<file path="config.mk">
export PLATFORM = asap7
export DESIGN_NAME = noc_input_fifo
export DESIGN_NICKNAME = d
export VERILOG_FILES = /design/src/rtl/noc_input_fifo.sv
export SDC_FILE = /design/constraint.sdc
export NUM_CORES = 1
export LEC_CHECK = 0
export ABC_AREA = 1
export BUFFER_PORTS_ARGS = -buffer_cell BUFx2_ASAP7_75t_R
export CORE_MARGIN = 0.5
export CORE_UTILIZATION = 44
export CORNER = BC
export DETAILED_ROUTE_END_ITERATION = 7
export MAX_ROUTING_LAYER = M5
export PLACE_DENSITY_LB_ADDON = 0.25
export SLEW_MARGIN = 10
export SYNTH_ARGS = -nofsm -noshare
export SYNTH_HDL_FRONTEND = slang
export SYNTH_SLANG_ARGS = --single-unit
</file>
<file path="constraint.sdc">
# times in ps, capacitances in fF
create_clock -name clk -period 670 [get_ports clk]
set_input_delay 67 -clock clk [delete_from_list [all_inputs] [get_ports clk]]
set_output_delay 67 -clock clk [all_outputs]
set_load 0.5 [all_outputs]
</file>
<file path="src/rtl/noc_input_fifo.sv">
// ----------------------------------------------------------------------------
// noc_input_fifo
// Per-port input buffer of the NoC router, sitting directly in front of the
// LBDR routing stage. Flits are stored in a small circular buffer and the
// head flit is presented first-word-fall-through. A framing checker on the
// write side admits only HEADER, PAYLOAD*, TAIL sequences and drops anything
// else with a one-cycle frame_err pulse.
//
// Ports:
//   clk        router clock, rising-edge
//   rst        asynchronous active-low reset
//   wr_en      upstream write request
//   din        incoming flit
//   rd_en      pop of the head flit
//   dout       head flit (combinational from memory at rd_ptr)
//   flit_id    dout[DATA_WIDTH-1:DATA_WIDTH-3]
//   dst_addr   dout[3:0], meaningful when flit_id is HEADER
//   empty      occupancy is zero (registered)
//   full       occupancy is DEPTH (registered)
//   count      current occupancy
//   frame_err  one-cycle pulse per flit dropped for a framing violation
//   credit_out one-cycle pulse after each accepted read
//              (only when NOC_FIFO_CREDIT_EN is defined)
//
// Optional feature macro: NOC_FIFO_CREDIT_EN
// ----------------------------------------------------------------------------
module noc_input_fifo #(
    parameter int DATA_WIDTH = 32,
    parameter int DEPTH      = 4,
    parameter int PTR_W      = $clog2(DEPTH)
) (
    input  logic                  clk,
    input  logic                  rst,
    input  logic                  wr_en,
    input  logic [DATA_WIDTH-1:0] din,
    input  logic                  rd_en,
    output logic [DATA_WIDTH-1:0] dout,
    output logic [2:0]            flit_id,
    output logic [3:0]            dst_addr,
    output logic                  empty,
    output logic                  full,
    output logic [PTR_W:0]        count,
    output logic                  frame_err
`ifdef NOC_FIFO_CREDIT_EN
    ,
    output logic                  credit_out
`endif
);

    // Flit type codes shared with the rest of the router.
    localparam logic [2:0] FLIT_HEADER  = 3'b001;
    localparam logic [2:0] FLIT_PAYLOAD = 3'b010;
    localparam logic [2:0] FLIT_TAIL    = 3'b100;

    localparam logic [PTR_W:0] FULL_CNT = (PTR_W + 1)'(DEPTH);

    typedef enum logic {
        IDLE,
        IN_PKT
    } state_t;

    logic [DATA_WIDTH-1:0] mem [DEPTH];
    logic [PTR_W-1:0]      rd_ptr;
    logic [PTR_W-1:0]      wr_ptr;
    state_t                state;

    logic                  rd_ok;
    logic                  wr_elig;
    logic                  accept;
    logic                  wr_ok;
    logic                  drop;
    logic [2:0]            in_id;
    logic [PTR_W:0]        count_next;
    state_t                state_next;

    assign dout     = mem[rd_ptr];
    assign flit_id  = dout[DATA_WIDTH-1:DATA_WIDTH-3];
    assign dst_addr = dout[3:0];
    assign in_id    = din[DATA_WIDTH-1:DATA_WIDTH-3];

    // A read frees a slot in the same cycle, so a full FIFO still takes a
    // write when it is being popped.
    assign rd_ok   = rd_en & ~empty;
    assign wr_elig = wr_en & (~full | rd_ok);

    always_comb begin
        accept     = 1'b0;
        state_next = state;
        unique case (state)
            IDLE: begin
                if (in_id == FLIT_HEADER) begin
                    accept     = 1'b1;
                    state_next = IN_PKT;
                end
            end
            IN_PKT: begin
                if (in_id == FLIT_PAYLOAD) begin
                    accept = 1'b1;
                end else if (in_id == FLIT_TAIL) begin
                    accept     = 1'b1;
                    state_next = IDLE;
                end
            end
            default: accept = 1'b0;
        endcase
    end

    assign wr_ok = wr_elig & accept;
    assign drop  = wr_elig & ~accept;

    always_comb begin
        count_next = count;
        unique case ({wr_ok, rd_ok})
            2'b10:   count_next = count + 1'b1;
            2'b01:   count_next = count - 1'b1;
            default: count_next = count;
        endcase
    end

    always_ff @(posedge clk or negedge rst) begin
        if (!rst) begin
            rd_ptr    <= '0;
            wr_ptr    <= '0;
            count     <= '0;
            empty     <= 1'b1;
            full      <= 1'b0;
            frame_err <= 1'b0;
            state     <= IDLE;
        end else begin
            if (rd_ok) rd_ptr <= rd_ptr + 1'b1;
            if (wr_ok) wr_ptr <= wr_ptr + 1'b1;
            count     <= count_next;
            empty     <= (count_next == '0);
            full      <= (count_next == FULL_CNT);
            frame_err <= drop;
            if (wr_elig) state <= state_next;
        end
    end

    // Storage is intentionally not reset.
    always_ff @(posedge clk) begin
        if (wr_ok) mem[wr_ptr] <= din;
    end

`ifdef NOC_FIFO_CREDIT_EN
    always_ff @(posedge clk or negedge rst) begin
        if (!rst) credit_out <= 1'b0;
        else      credit_out <= rd_ok;
    end
`endif

endmodule

</file>
==> impl_metrics.toml, run 1 <==
[detailed_routing]
routed_wirelength_mm = 1.61
routed_via_density = 6.86
drc = 0
first_pass_iters = 4
wire_per_inst_um = 1.88
drt_iter0_drc = 115
postRouteAntennaNets = 0
via_count = 5862

[clocking]
cts_tree = "built"
numCtsBuffers = 17
clock_sinks = 139
path_clk_slew_ps = 13
cts_htree_levels = 4
ctsHoldBuffers = 0
postCtsSetupBuffers = 0
cts-root-buf = "BUFx4"
clock_latency_ps = 62
post_cts_resize_count = 0
clockBufferDepth = 2

[placed_design]
port_buffers = 80
place_inst = 823
dpl.hpwl_um = 972
place_congestion = 0.565

[timing]
grt_setup_unrepaired = "no"
hold_viol = 0
setup_violations = 0
worst_slew_pin_slew_ps = 241
fin_skew_ps = 4.89
tns_ps = 0
period_share_pct = 70.4
period_needed_ps = 472
timing_max_transition_violations_final = 0
max_slew_margin_pct = 24.7
clock.fmax_ghz = 2.12

[pwr]
ir_worst_vdd_mv = 4.16
p_leak_uw = 0.0601
power_density_nw_per_um2 = 18200

[critical_path]
end_kind = "output pin"
ff2ff_path_depth = 7
worstSetupPathType = "register to output pin"
cp-start-kind = "register"
crit_path_max_fanout = 35
cp_data_arrival_time_ps = 405
crit_required_ps = 603

[global_route]
grt_overflow_total = 0
grt_pass1_vias = 5930
grt_max_degree = 66
grt_usage_pct = 11.1
grt_pass1_wl_mm = 2.71

[finish]
layout-drive-gt1-share_pct = 35.0
multi_input_area_um2 = 44.5
fillers = 1047
final_cell_mix = "167 x NAND2x1, 129 x AO21x1, 128 x OA21x2, 128 x DFFHQNx1, 82 x BUFx2"
final_common_cell = "NAND2x1"
final_cells = 855
seqCellArea_um2 = 41.5
fin_nets = 772
diodes = 0
area_delta_synth_final_pct = 11.2
post-route-util_pct = 49.8

[status]
outcome = "finished clean"

[floorplanning]
die_w_um = 15.5
core_area_um2 = 206
initial_core_util_pct = 44.7
die-area_um2 = 239
io_pins = 81
num_rows = 53
die_y_um = 15.5

[yosys]
synth_cell_types = 25
ys.warnings.count = 1
syn_avg_cell_area_um2 = 0.135
seq_area_frac_synth_pct = 45.1
ys_ff_latch = 139
synth_cells = 680
synth_area_um2 = 92.0

[hold_path]
min_path_type = "input port to async pin"

[job]
max_cap_violations = 0
## Yosys cell counts (all sizes together)
master     count  area share [%]
OAI21          5            0.63
AOI21          4            0.51
OR4            2            0.22
OA21         128              14
DFFHQN       128              41
XNOR2          1            0.19
TIEHI          1           0.048
NOR2          12             1.4
NAND3          3            0.67
BUF           54             5.5
AND3           2            0.19
DFFASRHQN     11             4.5
NAND2        172              17
INV           19            0.92
XOR2           7             1.2
AO21         129              12
AND2           2            0.19
## area by class of cell
cell class | count | area share [%]
multi-input combinational | 467 | 43.5
tap | 106 | 3.02
inverter | 19 | 0.841
sequential | 139 | 40.6
clock buffer | 31 | 5.77
clock inverter | 1 | 0.0570
timing repair buffer | 81 | 5.79
tie | 11 | 0.470
## critical path, cell delays in order (launching register included)
cell	delay [ps]
DFFASRHQNx1	124
INVx1	126
AO21x1	36
AO21x1	17
NAND2x1	16
BUFx2	16
## power by group
group / total [uW] / internal, uW / switching [uW]
Sequential: 713 / 590 / 122
Combinational: 791 / 474 / 318
Clock: 361 / 239 / 122
Total: 1870 / 1300 / 562
## through the flow
| stage | power, uW | hold slack (ps) | setup WS, ps | area (um2) |
|---|---|---|---|---|
| final | 1870 | 4.41 | 198 | 102 |
| after global routing | 1930 | 2.73 | 180 | 102 |
| after CTS | 1870 | 4.91 | 198 | 102 |
| after detailed placement | 1510 | 44.0 | 264 | 96.3 |
| after global placement | 1500 | 44.1 | 265 | 96.3 |
| after floorplan | 1370 | 41.2 | 424 | 92.4 |
## state kept, by name (all words and copies together) (netlist names)
signal and cells:
count 3, empty 1, frame_err 1, full 1
mem 128, rd_ptr 2, state 1, wr_ptr 2
## path summary, 6_finish.rpt
kind	startpoint	to	slack (ps)
setup / recovery	rd_ptr[0]	dout[0]	198
hold / removal	rst	count[0]	4
setup reg to reg	empty	mem[0][12]	350
hold reg to reg	mem[3][25]	mem[3][25]	45
max in group asynchronous	rst	empty	638
min in group clk	din[25]	mem[3][25]	24
## per-layer routing
metal | up-vias | routed length, um | GRT usage (%)
M1 | 2351 | - | -
M2 | 3210 | 687 | 20.1
M3 | 247 | 767 | 16.9
M4 | 54 | 113 | 2.43
M5 | 0 | 41 | 2.52
M6 | 0 | 0 | -
M7 | - | 0 | -
## cells by family after synthesis
| kind of cell | after synthesis | share of synthesized area, % |
|---|---|---|
| flip-flops | 139 | 45.1 |
| AO/OA/AOI/OAI | 266 | 27.6 |
| buffers and inverters | 73 | 6.47 |
| AND/OR/NAND/NOR | 193 | 19.3 |
| XOR/XNOR | 8 | 1.41 |
| other | 1 | 0.0476 |
Power figures use the tool's default switching activity.
==> inputs of run 2 (changes only) <==
==> constraint.sdc (replaced) <==
# times in ps, capacitances in fF
create_clock -name clk -period 480 [get_ports clk]
set_input_delay 48 -clock clk [delete_from_list [all_inputs] [get_ports clk]]
set_output_delay 48 -clock clk [all_outputs]
set_load 0.5 [all_outputs]
==> run 2 against run 1 <==
Routed wire length up 1.2%. Largest cell class unchanged. First-iteration DRC count down 17%. Final cell count up 0.82%.
==> impl_metrics.toml, run 2 (synthesis results as in run 1) <==
[detailed_routing]
routed_via_density = 6.89
wl_m4_um = 116
wl_m2_um = 691
first_pass_iters = 3
drc = 0
routed_wirelength_mm = 1.63
postRouteAntennaNets = 0
drt_iter0_drc = 95
wire_per_inst_um = 1.89
top_layer = "M5"
via_count = 5936
m3_length_um = 783

[finish]
layout-drive-gt1-share_pct = 35.4
final_cell_mix = "167 x NAND2x1, 129 x AO21x1, 128 x OA21x2, 128 x DFFHQNx1, 87 x BUFx2"
area_delta_synth_final_pct = 11.1
largest_reg_flops = 128
diodes = 0
final_common_cell = "NAND2x1"
fin_nets = 780
top_regs = "mem x128, count x3"
largest_register = "mem"

[global_route]
grt_pass1_wl_mm = 2.71
grt_pass1_vias = 5808
grt_max_degree = 66
grt_usage_pct = 11.2
grt_overflow_total = 0

[timing]
hold_viol = 0
setup_violations = 0
tns_ps = 0
period_needed_ps = 371
max_slew_margin_pct = 27.1
grt_setup_unrepaired = "no"
worst_slew_pin_slew_ps = 233
clock.fmax_ghz = 2.70
fin_skew_ps = 3.50
timing_max_transition_violations_final = 0
period_share_pct = 77.3
whs_ps = 4.51

[clocking]
cts-root-buf = "BUFx4"
path_clk_slew_ps = 12
cts_tree = "built"
clock_sinks = 139
clockBufferDepth = 2
numCtsBuffers = 17
cts_htree_levels = 4
clock_latency_ps = 62

[critical_path]
crit_path_max_fanout = 35
crit_chain = "BUFx3, INVx1, AO21x1, AO21x1, NAND2x1, BUFx2"
end_kind = "output pin"
cp_slowest_cell = "INVx1"
path_common_cell = "AO21x1"
worstSetupPathType = "register to output pin"
cp_data_arrival_time_ps = 323
rrSetupSlack_ps = 172
cp-start-kind = "register"
path_delay_family = "buffers and inverters"
critical_path_buf_inv_count = 3
crit_required_ps = 432
slowest_delay_ps = 91

[hold_path]
min_path_type = "input port to register"

[floorplanning]
die_w_um = 15.5
die-area_um2 = 239
initial_core_util_pct = 44.7
core_area_um2 = 206
io_pins = 81
die_y_um = 15.5
num_rows = 53

[placed_design]
place_congestion = 0.563
port_buffers = 80
dpl.hpwl_um = 991

[status]
outcome = "finished clean"

[pwr]
p_leak_uw = 0.0599
power_density_nw_per_um2 = 24900
ir_worst_vdd_mv = 6.34

[job]
max_cap_violations = 0
## run 2: changes by cell type in the layout (fill, tap and decap cells not counted)
| cell | before | now |
|---|---|---|
| INVx2 | 3 | 2 |
| BUFx3 | 1 | 5 |
| BUFx12 | 3 | 2 |
| INVx3 | 0 | 4 |
| INVx1 | 17 | 18 |
| BUFx24 | 2 | 1 |
| BUFx4f | 7 | 3 |
| BUFx2 | 82 | 87 |
## run 2: what timing repair did
| action | in CTS | in global routing |
|---|---|---|
| hold buffers | 4 | 0 |
| resized for setup | 0 | 0 |
| endpoints found under the hold margin | 11 | 0 |
| setup buffers | 0 | 0 |
## run 2: power breakdown
part / leakage, uW / switching [uW] / internal (uW) / total, uW
combinational: 0.0361 / 463 / 648 / 1110
sequential: 0.0191 / 153 / 824 / 977
clock: 0.00472 / 173 / 279 / 452
total: 0.0599 / 789 / 1750 / 2540
## run 2: worst paths after layout
check | from | endpoint | cells after the start
max | rd_ptr[0] | dst_addr[0] | 6
min | din[25] | mem[2][25] | 2
max reg2reg | empty | mem[2][2] | 8
min reg2reg | mem[0][10] | mem[0][10] | 2
max in group asynchronous | rst | rd_ptr[1] | 5
min in group asynchronous | rst | empty | 4
## run 2: through the flow
stage | setup WS (ps) | total power [uW] | std cells | area [um2] | util, %
finish | 109 | 2540 | 862 | 102 | 49.7
global route | 96.0 | 2630 | 862 | 102 | 49.7
CTS | 109 | 2550 | 862 | 102 | 49.7
detailed placement | 165 | 2100 | 827 | 96.7 | 47.0
global placement | 167 | 2090 | 827 | 96.7 | 47.0
floorplan | 253 | 1910 | 690 | 92.4 | -
## run 2: layout make-up
| type | instances | area [um2] |
|---|---|---|
| fillers | 1029 | 103 |
| multi-input cells | 467 | 44.5 |
| flip-flops and latches | 139 | 41.5 |
| repair buffers | 89 | 6.56 |
| clock buffers | 26 | 4.84 |
| well taps | 106 | 3.09 |
| inverters | 19 | 0.860 |
| tie cells | 11 | 0.481 |
| clock inverters | 5 | 0.335 |
## run 2: metal layers
layer  vias to the layer above  global-route usage [%]
M3                         285                    16.8
M4                          54                    2.86
M5                           0                    2.35
M2                        3232                    20.0
M7                           -                       -
M1                        2365                       -
M6                           0                       -
==> inputs of run 3 (changes only) <==
==> constraint.sdc (replaced) <==
# times in ps, capacitances in fF
create_clock -name clk -period 310 [get_ports clk]
set_input_delay 31 -clock clk [delete_from_list [all_inputs] [get_ports clk]]
set_output_delay 31 -clock clk [all_outputs]
set_load 0.5 [all_outputs]
==> run 3 against run 2 <==
Hold slack worse by 4.3 ps. First-iteration DRC count is 3.2% lower. Highest routed layer unchanged. Sequential power is 55% higher. Clock skew is 4.3 ps higher. Global-route usage is 0.38 points higher. Utilization is 3.2 points higher. Cell area is 6.5% higher. Critical path type unchanged. Via count is 4.9% higher.
==> impl_metrics.toml, run 3 (synthesis results as in run 1) <==
[global_route]
use_m3_pct = 17.6
busiest_layer = "M2"
grt_pass1_wl_mm = 2.81
grt_overflow_total = 0
grt_usage_pct = 11.6
grt_max_degree = 65
grt_pass1_vias = 6075
grtUsagem4_pct = 2.90
grt_util_m2_pct = 20.6

[placed_design]
dpl.hpwl_mm = 1.06
port_buffers = 80
place_congestion = 0.561
dpl-instance-area_um2 = 98.3

[timing]
period_share_pct = 90.6
setup_violations = 0
fin_skew_ps = 7.79
timing_max_transition_violations_final = 0
period_needed_ps = 281
hold_viol = 0
clock.fmax_ghz = 3.56
tns_ps = 0
max_slew_margin_pct = 60.8
grt_setup_unrepaired = "no"
worst_slew_pin_slew_ps = 125

[clocking]
path_clk_slew_ps = 12
cts-root-buf = "BUFx4"
numCtsBuffers = 17
clock_sinks = 139
clock_latency_ps = 65
postCtsSetupBuffers = 0
clockBufferDepth = 2
cts_tree = "built"
cts_htree_levels = 4

[detailed_routing]
routed_wirelength_mm = 1.67
routed_via_density = 6.61
postRouteAntennaNets = 0
via_count = 6225
first_pass_iters = 2
drt_iter0_drc = 92
wire_per_inst_um = 1.78
drc = 0

[critical_path]
worstSetupPathType = "register to output pin"
reg2reg_from = "empty"
crit_path_max_fanout = 64
end_kind = "output pin"
cp-start-kind = "register"
cp_data_arrival_time_ps = 250
crit_required_ps = 279
worstSetupStartpoint = "rd_ptr[1]"

[floorplanning]
die_w_um = 15.5
initial_core_util_pct = 44.7
core_area_um2 = 206
die-area_um2 = 239
die_y_um = 15.5
num_rows = 53
io_pins = 81

[finish]
fin_nets = 859
area_delta_synth_final_pct = 18.2
diodes = 0
final_common_cell = "NAND2x1"
largest_register = "mem"
top_regs = "mem x128, count x3"
stdcell_area_um2 = 109
final_cell_mix = "167 x NAND2x1, 152 x BUFx2, 129 x AO21x1, 128 x OA21x2, 128 x DFFHQNx1"
largest_reg_flops = 128
layout-drive-gt1-share_pct = 41.7

[pwr]
p_comb_share_pct = 44.0
power_density_nw_per_um2 = 36400
p_leak_uw = 0.0659
ir_worst_vdd_mv = 8.87
p_clk_share_pct = 17.8
p_sw_uw = 1240
swShare_pct = 31.3
intPower_uw = 2720
pwr-share-seq_pct = 38.2

[job]
max_cap_violations = 0

[status]
outcome = "finished clean"

[hold_path]
min_path_type = "input port to async pin"
[run 3: cell types whose count changed in the layout (fill, tap and decap cells not counted), sizes merged]
cell,delta
INV,+3
BUF,+77
[run 3: worst paths after layout]
kind	to	slack, ps	depth (start not counted)
worst min-delay path	count[2]	0.2	4
max in group asynchronous	empty	282	4
worst max-delay path	dout[18]	29	5
worst min register to register	mem[3][30]	45	2
worst max register to register	mem[1][17]	51	8
min in group clk	mem[2][17]	2	3
[run 3: metrics by stage]
step / hold slack [ps] / setup WS (ps) / util, % / cells / total power [uW]
5_1_grt: 0.0756 / 19.1 / 52.9 / 942 / 4100
3_5_place_dp: 35.5 / 52.1 / 47.8 / 839 / 3260
6_report: 0.232 / 29.1 / 52.9 / 942 / 3960
3_3_place_gp: 35.7 / 53.3 / 47.8 / 839 / 3240
4_1_cts: 0.310 / 31.8 / 52.8 / 938 / 3980
2_1_floorplan: 5.21 / 86.5 / - / 690 / 2960
[run 3: layout make-up]
| cell class | count | area, um2 |
|---|---|---|
| Inverter | 19 | 0.860 |
| Clock inverter | 8 | 0.656 |
| Tap cell | 106 | 3.09 |
| Timing Repair Buffer | 168 | 13.1 |
| Clock buffer | 24 | 4.61 |
| Sequential cell | 139 | 41.5 |
| Fill cell | 1069 | 96.8 |
| Multi-Input combinational cell | 467 | 44.5 |
| Tie cell | 11 | 0.481 |
[run 3: timing repair]
item | 4_1_cts | 5_1_grt
gates resized for setup | 0 | 0
endpoints found under the hold margin | 141 | 15
hold buffers | 67 | 4
[run 3: power by group through the flow]
stage	clock, uW	sequential, uW	combinational (uW)
after global placement	0	1530	1710
after floorplan	0	1510	1450
after global routing	732	1530	1830
after detailed placement	0	1540	1730
final	704	1510	1740
after CTS	710	1510	1750
[run 3: worst max-delay path: stages (launching register included)]
cell         delay [ps]
DFFASRHQNx1          45
BUFx3                55
AO21x1               32
AO21x1               17
NAND2x1              11
BUFx2                14
[run 3: metal layers]
| metal | share of wire [%] | wire length (um) | vias to the layer above |
|---|---|---|---|
| M7 | 0 | 0 | - |
| M3 | 48 | 801 | 266 |
| M4 | 6.9 | 116 | 45 |
| M6 | 0 | 0 | 0 |
| M2 | 43 | 718 | 3389 |
| M5 | 2.2 | 37 | 0 |
| M1 | - | - | 2525 |
